$ cat config.mk
export PLATFORM = asap7
export DESIGN_NAME = program_sequencer
export DESIGN_NICKNAME = d
export VERILOG_FILES = /design/src/rtl/program_sequencer.sv
export SDC_FILE = /design/constraint.sdc
export NUM_CORES = 1
export LEC_CHECK = 0
export BUFFER_PORTS_ARGS = -buffer_cell BUFx2_ASAP7_75t_R
export CAP_MARGIN = 30
export CORE_MARGIN = 1
export CORE_UTILIZATION = 35
export CORNER = BC
export DETAILED_ROUTE_END_ITERATION = 8
export PLACE_DENSITY = 0.62
export SYNTH_ARGS = -nofsm -noshare
export SYNTH_HDL_FRONTEND = slang
export SYNTH_SLANG_ARGS = --single-unit
$ cat constraint.sdc
# times in ps, capacitances in fF
create_clock -name clk -period 198 [get_ports clk]
set_clock_uncertainty 15 [all_clocks]
set_input_delay 49.5 -clock clk [delete_from_list [all_inputs] [get_ports clk]]
set_output_delay 49.5 -clock clk [all_outputs]
set_load 2 [all_outputs]
$ cat src/rtl/program_sequencer.sv
// Fetch/issue controller for the 4-bit-opcode program ROM: owns the PC, registers ROM data
// and hands instructions to the datapath over valid/ready, with SNZA skip and halt/restart.
module program_sequencer #(
   parameter int unsigned ADDR_WIDTH = 8,
   parameter int unsigned LAST_ADDR  = 31
) (
   input  logic                  clk,
   input  logic                  rstN,
   input  logic                  runIn,
   input  logic                  stepModeIn,
   input  logic                  stepIn,
   input  logic                  restartIn,
   output logic [ADDR_WIDTH-1:0] romAddrOut,
   input  logic [3:0]            romDataIn,
   output logic [3:0]            instrOut,
   output logic                  instrValidOut,
   input  logic                  instrReadyIn,
   input  logic                  nzIn,
   output logic [ADDR_WIDTH-1:0] pcOut,
   output logic                  haltedOut,
   output logic                  busyOut
);

   localparam int unsigned NW      = ADDR_WIDTH + 1;
   localparam logic [3:0]  OP_SNZA = 4'b1000;
   localparam logic [3:0]  OP_CLR  = 4'b0111;
   localparam logic [NW-1:0] LAST_W = NW'(LAST_ADDR);

   typedef enum logic [1:0] {IDLE, FETCH, ISSUE, HALT} state_t;

   state_t                state_q, state_d;
   logic [ADDR_WIDTH-1:0] pc_q, pc_d;
   logic [3:0]            instr_q, instr_d;
   logic                  valid_q, valid_d;
   logic                  halted_q, halted_d;
   logic                  handshake;
   logic                  run_go;
   logic [NW-1:0]         next_pc;

   always_ff @(posedge clk or negedge rstN) begin
      if (!rstN) begin
         state_q  <= IDLE;
         pc_q     <= '0;
         instr_q  <= OP_CLR;
         valid_q  <= 1'b0;
         halted_q <= 1'b0;
      end else begin
         state_q  <= state_d;
         pc_q     <= pc_d;
         instr_q  <= instr_d;
         valid_q  <= valid_d;
         halted_q <= halted_d;
      end
   end

   // Next PC is one bit wider than the PC so a skip past the end halts instead of wrapping.
   always_comb begin
      state_d   = state_q;
      pc_d      = pc_q;
      instr_d   = instr_q;
      valid_d   = valid_q;
      halted_d  = halted_q;
      handshake = valid_q & instrReadyIn;
      run_go    = runIn & ~stepModeIn;
      next_pc   = {1'b0, pc_q} + ((instr_q == OP_SNZA && nzIn) ? NW'(2) : NW'(1));

      case (state_q)
         IDLE: begin
            if (run_go || (stepModeIn && stepIn)) state_d = FETCH;
         end
         FETCH: begin
            instr_d = romDataIn;
            valid_d = 1'b1;
            state_d = ISSUE;
         end
         ISSUE: begin
            if (handshake) begin
               valid_d = 1'b0;
               if (next_pc > LAST_W) begin
                  state_d  = HALT;
                  halted_d = 1'b1;
               end else begin
                  pc_d    = next_pc[ADDR_WIDTH-1:0];
                  state_d = run_go ? FETCH : IDLE;
               end
            end
         end
         HALT: begin
            state_d = HALT;
         end
         default: state_d = IDLE;
      endcase

      // Restart overrides everything, including a same-cycle handshake's PC update.
      if (restartIn) begin
         state_d  = IDLE;
         pc_d     = '0;
         instr_d  = OP_CLR;
         valid_d  = 1'b0;
         halted_d = 1'b0;
      end
   end

   assign romAddrOut    = pc_q;
   assign pcOut         = pc_q;
   assign instrOut      = instr_q;
   assign instrValidOut = valid_q;
   assign haltedOut     = halted_q;
   assign busyOut       = (state_q == FETCH) || (state_q == ISSUE);

endmodule

==> run_results.csv, run 1 <==
group,metric,value,unit
sta,slew_headroom,82.8,%
setup_path,reg2reg_depth,5,
route,ant_nets,0,
synth,ys_seq_area_share,41.8,%
pwr,sw_frac_of_total,33.2,%
synth,async_reset_ff_share,100,%
synth,ys_warn_count,1,
floorplan,initial_utilization,36.7,%
sta,hold_viol,0,
synth,synth.most_common_cell,"INVx1",
layout,final_core_util,49.8,%
setup_path,cp.required,134,ps
grt,grt_pass1_vias,1175,
place,dp_slack,10.5,ps
setup_path,setup.worst_path.start_class,"register",
sta,slew_viol_final,0,
route,avgViaCountPerCell,5.59,
synth,synth_area_leader_cell,"DFFASRHQNx1",
status,status,"complete, but fails checks",
route,drt_wl_total,323,µm
pwr,combPwrFrac,27.6,%
floorplan,core_area,39.6,µm²
sta,min_period_over_period,100,%
pwr,switchingPower,0.0786,mW
clocking,ctsRootBufferMaster,"BUFx2",
pwr,leakagePower,10.4,nW
setup_path,crit_type,"reg -> out",
route,vias,1173,
sta,period_minus_slack,199,ps
synth,synth_ff_type,"DFFASRHQNx1",
clocking,cts_buffer_depth,2,
grt,grt_start_max_net_pins,17,
grt,grt_use_total,5.84,%
layout,area_growth_syn_to_layout,35.8,%
setup_path,r2r-end,"pcOut[2]",
place,io_buffers,34,
setup_path,worstPathCellList,"BUFx6f -> XOR2x2 -> BUFx3",
pwr,p_int,0.158,mW
layout,fillers,229,
route,drc_errors,0,
layout,final_nets,177,
clocking,cts_buffers,3,
setup_path,rrSetupSlack,4,ps
layout,drive_gt1_share,40.2,%
place,place.gp.congestion,0.475,
route,wl_per_cell,1.54,µm
synth,synth_top_area_share,41.8,%
floorplan,die_w,8.44,µm
route,drt_iter0_drc,38,
pwr,power_density,12000,nW/µm²
synth,syn-mean-instance-area,0.132,µm²
setup_path,crit_path_end_kind,"primary output",
pwr,seqPwrFrac,37.2,%
sta,setup_viol,1,
synth,synthTopCellsByCount,"INVx1 (19), DFFASRHQNx1 (16), AO21x1 (12)",
pwr,peakVddDrop,2.94,mV
setup_path,slowest_delay,48,ps
pwr,power_frac_clock,35.2,%
pwr,fin_total_pwr,0.237,mW
clocking,insertion_delay,33,ps
sta,tightest_slew,55.2,ps
sta,fmax,5030,MHz
sta,fin_ws,-0.669,ps
synth,synth_area_leaders,"DFFASRHQNx1 (42%), AO21x1 (7.2%), INVx1 (5.7%), BUFx2 (5.0%), AND3x1 (4.2%)",
floorplan,rows,23,
sta,whs,4.84,ps
clocking,clk_pin_slew,22,ps
synth,ys_seq_elements,16,
clocking,cts_tree,"done",
floorplan,die-area,71.2,µm²
synth,postSynthCellCount,110,
place,hpwl,249,µm
setup_path,cp_max_fo,2,
status,violations,"negative setup slack",
synth,synth_cell_types,28,
grt,grt_pass1_wl,515,µm
layout,diodes,0,
job,drv_cap,0,
grt,grt_overflow,0,
clocking,htree_levels,1,
floorplan,die_y,8.44,µm
route,dr.pass1.iters,2,
setup_path,critPathSlowestCell,"DFFASRHQNx1",
clocking,cts_sinks,16,
sta,final.setup.tns,-0.669,ps
synth,synthesis.area,14.5,µm²
setup_path,worstReg2RegStart,"state_q[0]",
hold_path,min_path_type,"in -> async",
sta,rsz0062_at_grt,"yes",
floorplan,io_pins,35,
setup_path,arrival,134,ps
[logic make-up (layout without fill, tap and decap cells)]
group                     after synthesis  in the layout  share of synthesized area, %
AOI/OAI and AO/OA                      25             25                          21.2
xor gates and xnor gates                1              1                          1.11
buffers and inverters                  32             71                          12.3
DFF                                    16             16                          41.8
other                                   1             16                         0.302
and+or+nand+nor                        35             35                          23.3
[metal layers]
layer	part of all wire, %	wire length [µm]	GRT usage (%)
M2	37	118	11.9
M3	47	153	11.7
M5	5.6	18	2.71
M4	10	33	2.46
M6	0	0	0
M7	0	0	0
[cell type report]
type | instances | area (µm²) | area share (%)
sequential | 16 | 6.07 | 30.8
multi-input combinational | 61 | 6.62 | 33.6
clock buffer | 4 | 0.394 | 2.00
tap | 46 | 1.34 | 6.81
inverter | 21 | 0.977 | 4.96
tie | 16 | 0.700 | 3.55
timing repair buffer | 46 | 3.60 | 18.3
[flip-flops by register name (all words and copies together), names as in the netlist]
name	cells
instrValidOut	1
state_q	2
instrOut	4
pcOut	8
haltedOut	1
[worst max-delay path, delay by kind of cell, from the launching register on]
| kind | cells | cell delay [ps] |
|---|---|---|
| flops | 1 | 48 |
| buf+inv | 2 | 30 |
| xor+xnor | 1 | 23 |
[power groups by stage]
stage / logic [mW] / registers [mW] / clock network, mW
after detailed placement: 0.0598 / 0.0905 / 0
after global placement: 0.0596 / 0.0905 / 0
after CTS: 0.0642 / 0.0882 / 0.0843
after global routing: 0.0684 / 0.0883 / 0.0884
final: 0.0653 / 0.0880 / 0.0832
after floorplan: 0.0392 / 0.0898 / 0
[placed cells by master (no fill, tap or decap), types with 2 or more instances in the layout]
cell / Yosys / routed
BUFx2: 10 / 36
INVx1: 19 / 18
DFFASRHQNx1: 16 / 16
TIEHIx1: 1 / 16
AO21x1: 12 / 12
BUFx3: 1 / 12
AND3x1: 7 / 7
NOR2x1: 7 / 7
OR3x1: 4 / 4
OR4x1: 4 / 4
NAND2x1: 3 / 3
AND2x2: 3 / 3
OA21x2: 3 / 3
INVx2: 1 / 2
OA31x2: 2 / 2
AO31x2: 2 / 2
AND5x1: 2 / 2
AND4x1: 2 / 2
OA211x2: 2 / 2
[through the flow]
stage	cells	cell area (µm²)
floorplan	125	15.2
detailed placement	203	19.0
finish	210	19.7
global route	210	19.7
CTS	209	19.6
global placement	203	19.0
[worst max path at each step]
stage	start	endpoint	slack, ps	depth (start not counted)
finish	state_q[1]	busyOut	-0.7	3
global route	state_q[1]	busyOut	-5	3
CTS	state_q[1]	busyOut	-1	3
detailed placement	instrReadyIn	pcOut[0]	10	5
global placement	instrReadyIn	pcOut[0]	12	5
floorplan	pcOut[2]	pcOut[3]	25	4
[repair_timing]
item / in CTS / in global routing
endpoints found under the setup margin: 1 / 4
setup buffers: 3 / 1
pin swaps: 0 / 0
gates resized for setup: 2 / 1
hold buffers: 0 / 0
(Power assumes the default switching activity.)
==> run 2, diff against run 1 <==
--- a/config.mk
+++ b/config.mk
@@ -12,6 +12,7 @@
 export CORNER = BC
 export DETAILED_ROUTE_END_ITERATION = 8
 export PLACE_DENSITY = 0.62
+export SETUP_SLACK_MARGIN = 20.0
 export SYNTH_ARGS = -nofsm -noshare
 export SYNTH_HDL_FRONTEND = slang
 export SYNTH_SLANG_ARGS = --single-unit
==> run 2 against run 1 <==
- the flow still finishes with violations (negative setup slack)
- cell area increased by 15%
- register-to-register slack improved by 20 ps
- combinational power increased by 25%
- largest cell class unchanged
==> run_results.csv, run 2 (synthesis results as in run 1) <==
group,metric,value,unit
status,status,"complete, but fails checks",
status,violations,"negative setup slack",
clocking,htree_levels,1,
clocking,cts_buffers,3,
floorplan,io_pins,35,
setup_path,cp.required,134,ps
layout,diodes,0,
sta,fin_ws,-1.88,ps
layout,stdcell_area,22.6,µm²
setup_path,worstReg2RegStart,"state_q[0]",
floorplan,rows,23,
floorplan,initial_utilization,36.7,%
setup_path,setup.worst_path.start_class,"register",
layout,layout_common_cells,"BUFx3 (48), BUFx2 (19), DFFASRHQNx1 (16), TIEHIx1 (16)",
layout,final_nets,200,
grt,grt_use_total,6.14,%
job,drv_cap,0,
route,avgViaCountPerCell,5.50,
setup_path,rrSetupSlack,24,ps
sta,whs,4.88,ps
sta,tightest_slew,55.4,ps
grt,grt_pass1_vias,1247,
pwr,power_frac_clock,33.4,%
clocking,clk_pin_slew,22,ps
sta,setup_viol,1,
floorplan,core_area,39.6,µm²
setup_path,cp_max_fo,2,
route,dr.pass1.iters,2,
grt,grt_start_max_net_pins,17,
floorplan,die_y,8.44,µm
layout,fillers,224,
clocking,cts_buffer_depth,2,
route,routedLengthm2,124,µm
place,place.gp.congestion,0.475,
pwr,power_density,11200,nW/µm²
pwr,p_int,0.169,mW
sta,min_period_over_period,101,%
pwr,leakagePower,14.4,nW
route,drt_iter0_drc,37,
setup_path,r2r-end,"pcOut[2]",
sta,period_minus_slack,200,ps
route,drc_errors,0,
floorplan,die_w,8.44,µm
place,postPlaceCellArea,19.0,µm²
grt,grt_pass1_wl,543,µm
layout,largest_reg_flops,8,
clocking,insertion_delay,33,ps
sta,fmax,5000,MHz
place,io_buffers,34,
pwr,sw_frac_of_total,33.2,%
clocking,cts_sinks,16,
layout,area_growth_syn_to_layout,55.5,%
pwr,switchingPower,0.0837,mW
clocking,cts-hold-fix-buffers,0,
setup_path,arrival,135,ps
pwr,peakVddDrop,3.04,mV
sta,slew_headroom,82.7,%
pwr,fin_total_pwr,0.252,mW
hold_path,min_path_type,"in -> async",
floorplan,die-area,71.2,µm²
pwr,combPwrFrac,32.3,%
setup_path,reg2reg_depth,6,
route,ant_nets,0,
route,wl_m4,33,µm
route,drt_wl_total,347,µm
route,vias,1281,
sta,rsz0062_at_grt,"yes",
setup_path,crit_type,"reg -> out",
route,wl_per_cell,1.49,µm
sta,slew_viol_final,0,
clocking,ctsRootBufferMaster,"BUFx2",
sta,hold_viol,0,
layout,final_common_cell,"BUFx3",
pwr,seqPwrFrac,34.3,%
setup_path,crit_path_end_kind,"primary output",
place,hpwl,249,µm
route,route.m3.wl,173,µm
grt,grt_overflow,0,
layout,drive_gt1_share,52.4,%
setup_path,crit_start,"state_q[1]",
clocking,cts_tree,"done",
==> run 2: cell types whose count changed in the layout (fill, tap and decap cells not counted), moves of 2 or more <==
cell    previous run  this run
INVx1             18        12
INVx2              2         6
BUFx6f             1         5
BUFx3             12        48
BUFx2             36        19
INVx3              1         3
==> run 2: cell type report <==
cell class,instances,area (µm²),share of cell area [%]
flip-flops and latches,16,6.07,26.9
inverters,21,1.09,4.85
tie cells,16,0.700,3.10
multi-input cells,61,6.87,30.4
well taps,46,1.34,5.95
clock buffers,4,0.394,1.75
repair buffers,69,6.09,27.0
==> run 2: power groups by stage <==
stage / Sequential (mW) / Clock (mW) / Combinational, mW
final: 0.0867 / 0.0843 / 0.0815
after global routing: 0.0870 / 0.0884 / 0.0848
after CTS: 0.0866 / 0.0843 / 0.0720
after detailed placement: 0.0905 / 0 / 0.0598
after global placement: 0.0905 / 0 / 0.0596
after floorplan: 0.0898 / 0 / 0.0392
==> run 2: routing by layer <==
metal  part of all wire, %  track usage, %
M5                     4.6            2.65
M6                       0               0
M3                      50            12.9
M2                      36            12.0
M4                     9.5            2.46
M7                       0               0
==> run 2: worst max-delay path by stage <==
stage | depth (start not counted) | to | slack (ps)
detailed placement | 5 | pcOut[0] | 10
CTS | 3 | busyOut | -1
finish | 3 | busyOut | -2
floorplan | 4 | pcOut[3] | 25
global route | 3 | busyOut | -6
global placement | 5 | pcOut[0] | 12
==> run 2: repair_timing <==
item	4_1_cts	5_1_grt
endpoints found under the setup margin	17	23
gates resized for setup	19	18
setup buffers	14	12
pin swaps	4	7
==> run 2: critical path, cell delays in order (launching register included) <==
cell         delay, ps
DFFASRHQNx1         48
BUFx6f              17
XOR2x2              23
BUFx3               13
==> run 2: per-stage QoR <==
| step | utilization (%) | setup slack, ps | cells | TNS, ps |
|---|---|---|---|---|
| after detailed placement | 47.9 | 10.5 | 203 | 0 |
| after CTS | 53.1 | -1.42 | 221 | -1.42 |
| after global placement | 47.9 | 11.7 | 203 | 0 |
| after floorplan | - | 25.2 | 125 | 0 |
| after global routing | 57.0 | -5.50 | 233 | -5.50 |
| final | 57.0 | -1.88 | 233 | -1.88 |
==> run 3, diff against run 2 <==
--- a/config.mk
+++ b/config.mk
@@ -12,6 +12,7 @@
 export CORNER = BC
 export DETAILED_ROUTE_END_ITERATION = 8
 export PLACE_DENSITY = 0.62
+export RECOVER_POWER = 100
 export SETUP_SLACK_MARGIN = 20.0
 export SYNTH_ARGS = -nofsm -noshare
 export SYNTH_HDL_FRONTEND = slang
==> run 3 against run 2 <==
- the run still ends with negative setup slack unresolved
- cell area is 0.58% lower
- die area stayed put
- worst hold slack hardly changed
- clock-buffer cell count unchanged
- first-iteration DRC count did not move
- routed wire length unchanged
- critical path type unchanged
- critical endpoint unchanged
- largest power group unchanged
==> run_results.csv, run 3 (synthesis results as in run 1) <==
group,metric,value,unit
status,status,"complete, but fails checks",
status,violations,"negative setup slack",
grt,grt_use_m2,12.0,%
pwr,power_density,11200,nW/µm²
setup_path,reg2reg_depth,6,
sta,fin_ws,-1.93,ps
grt,grt_use_total,6.14,%
hold_path,min_path_type,"in -> async",
sta,hold_viol,0,
route,routedLengthm2,123,µm
setup_path,critPathSlowestCell,"DFFASRHQNx1",
grt,grt_pass1_vias,1247,
setup_path,crit_path_end_kind,"primary output",
place,dp_cells,203,
route,wl_per_cell,1.49,µm
clocking,clk_pin_slew,22,ps
grt,grt_start_max_net_pins,17,
setup_path,crit_type,"reg -> out",
grt,grt_overflow,0,
sta,tightest_slew,55.7,ps
layout,largest_reg_flops,8,
sta,final.setup.tns,-1.93,ps
sta,min_period_over_period,101,%
setup_path,crit_family,"flip-flops",
place,io_buffers,34,
layout,layout.cells.non_filler,233,
clocking,cts_buffer_depth,2,
clocking,cts_buffers,3,
setup_path,setup.worst_path.start_class,"register",
grt,grt_pass1_wl,543,µm
grt,busiest_layer,"M3",
layout,final_core_util,56.7,%
clocking,insertion_delay,33,ps
route,ant_nets,0,
layout,final_nets,200,
setup_path,cp.depth,3,
route,route.m3.wl,173,µm
grt,grt.m3_usage,12.9,%
route,drt_wl_total,347,µm
job,drv_cap,0,
layout,layout_common_cells,"BUFx3 (42), BUFx2 (25), DFFASRHQNx1 (16), TIEHIx1 (16), INVx1 (13)",
layout,drive_gt1_share,51.3,%
floorplan,die-area,71.2,µm²
floorplan,io_pins,35,
floorplan,die_w,8.44,µm
floorplan,die_y,8.44,µm
sta,slew_viol_final,0,
route,drt_iter0_drc,37,
floorplan,core_area,39.6,µm²
grt,grt_util_m4,2.46,%
pwr,peakVddDrop,3.03,mV
clocking,cts_tree,"done",
floorplan,initial_utilization,36.7,%
sta,rsz0062_at_grt,"yes",
setup_path,cp.required,134,ps
clocking,ctsRootBufferMaster,"BUFx2",
sta,slew_headroom,82.6,%
route,dr.pass1.iters,2,
clocking,cts_sinks,16,
setup_path,worstPathCellList,"BUFx6f -> XOR2x2 -> BUFx3",
setup_path,slowest_delay,48,ps
floorplan,rows,23,
route,vias,1280,
clocking,cts-hold-fix-buffers,0,
layout,final_common_cell,"BUFx3",
route,wl_m4,34,µm
layout,area_growth_syn_to_layout,54.6,%
setup_path,cp_max_fo,2,
clocking,htree_levels,1,
route,drc_errors,0,
layout,diodes,0,
sta,period_minus_slack,200,ps
place,hpwl,249,µm
setup_path,cp.buffers_inverters,2,
route,avgViaCountPerCell,5.49,
place,place.gp.congestion,0.475,
pwr,leakagePower,14.1,nW
sta,fmax,5000,MHz
setup_path,arrival,135,ps
sta,setup_viol,1,
run 3: cell types whose count changed in the layout (fill, tap and decap cells not counted):
cell,before,now
AND4x1,1,2
BUFx3,48,42
INVx1,12,13
AND4x2,1,0
INVx3,3,2
BUFx2,19,25
run 3: cell type report:
cell class | instances | area, µm²
fillers | 228 | 17.1
multi-input cells | 61 | 6.85
flip-flops and latches | 16 | 6.07
repair buffers | 69 | 6.01
well taps | 46 | 1.34
inverters | 21 | 1.06
tie cells | 16 | 0.700
clock buffers | 4 | 0.394
run 3: metrics by stage:
step | hold WS (ps) | cell area, µm² | total power [mW] | setup slack (ps)
after floorplan | 8.71 | 15.2 | 0.129 | 25.2
after global placement | 23.7 | 19.0 | 0.150 | 11.7
after detailed placement | 23.9 | 19.0 | 0.150 | 10.5
after CTS | 5.89 | 21.0 | 0.243 | -1.42
after global routing | 4.66 | 22.4 | 0.259 | -5.50
final | 4.91 | 22.4 | 0.251 | -1.93
run 3: worst register-to-register path, stage by stage, from the launching register on:
cell and delay (ps):
DFFASRHQNx1 45, BUFx2 18, INVx1 8, OR4x1 34
BUFx3 18, OR4x1 22, AO21x1 15
run 3: where the power goes:
| part | internal, mW | total [mW] | switching (mW) |
|---|---|---|---|
| Sequential | 0.0832 | 0.0867 | 0.00346 |
| Combinational | 0.0414 | 0.0802 | 0.0388 |
| Clock | 0.0432 | 0.0842 | 0.0410 |
| Total | 0.168 | 0.251 | 0.0833 |
run 3: metal layers:
layer / part of all wire (%) / vias to the layer above
M3: 50 / 73
M4: 9.8 / 18
M5: 4.6 / 0
M6: 0 / 0
M7: 0 / -
M1: - / 504
M2: 35 / 685
run 3: what timing repair did:
| action | CTS | global route |
|---|---|---|
| setup endpoints to repair | 17 | 23 |
| pin swaps | 4 | 7 |
| gates cloned | 0 | 0 |
| gates resized for setup | 19 | 18 |
| setup buffers | 14 | 12 |
run 3: path summary, 6_finish.rpt:
kind	from	end	slack (ps)
min	rstN	pcOut[5]	5
max reg2reg	state_q[0]	pcOut[2]	21
min in group clk	romDataIn[3]	instrOut[3]	19
max in group asynchronous	rstN	instrOut[2]	132
max	state_q[1]	busyOut	-2
min reg2reg	haltedOut	haltedOut	24
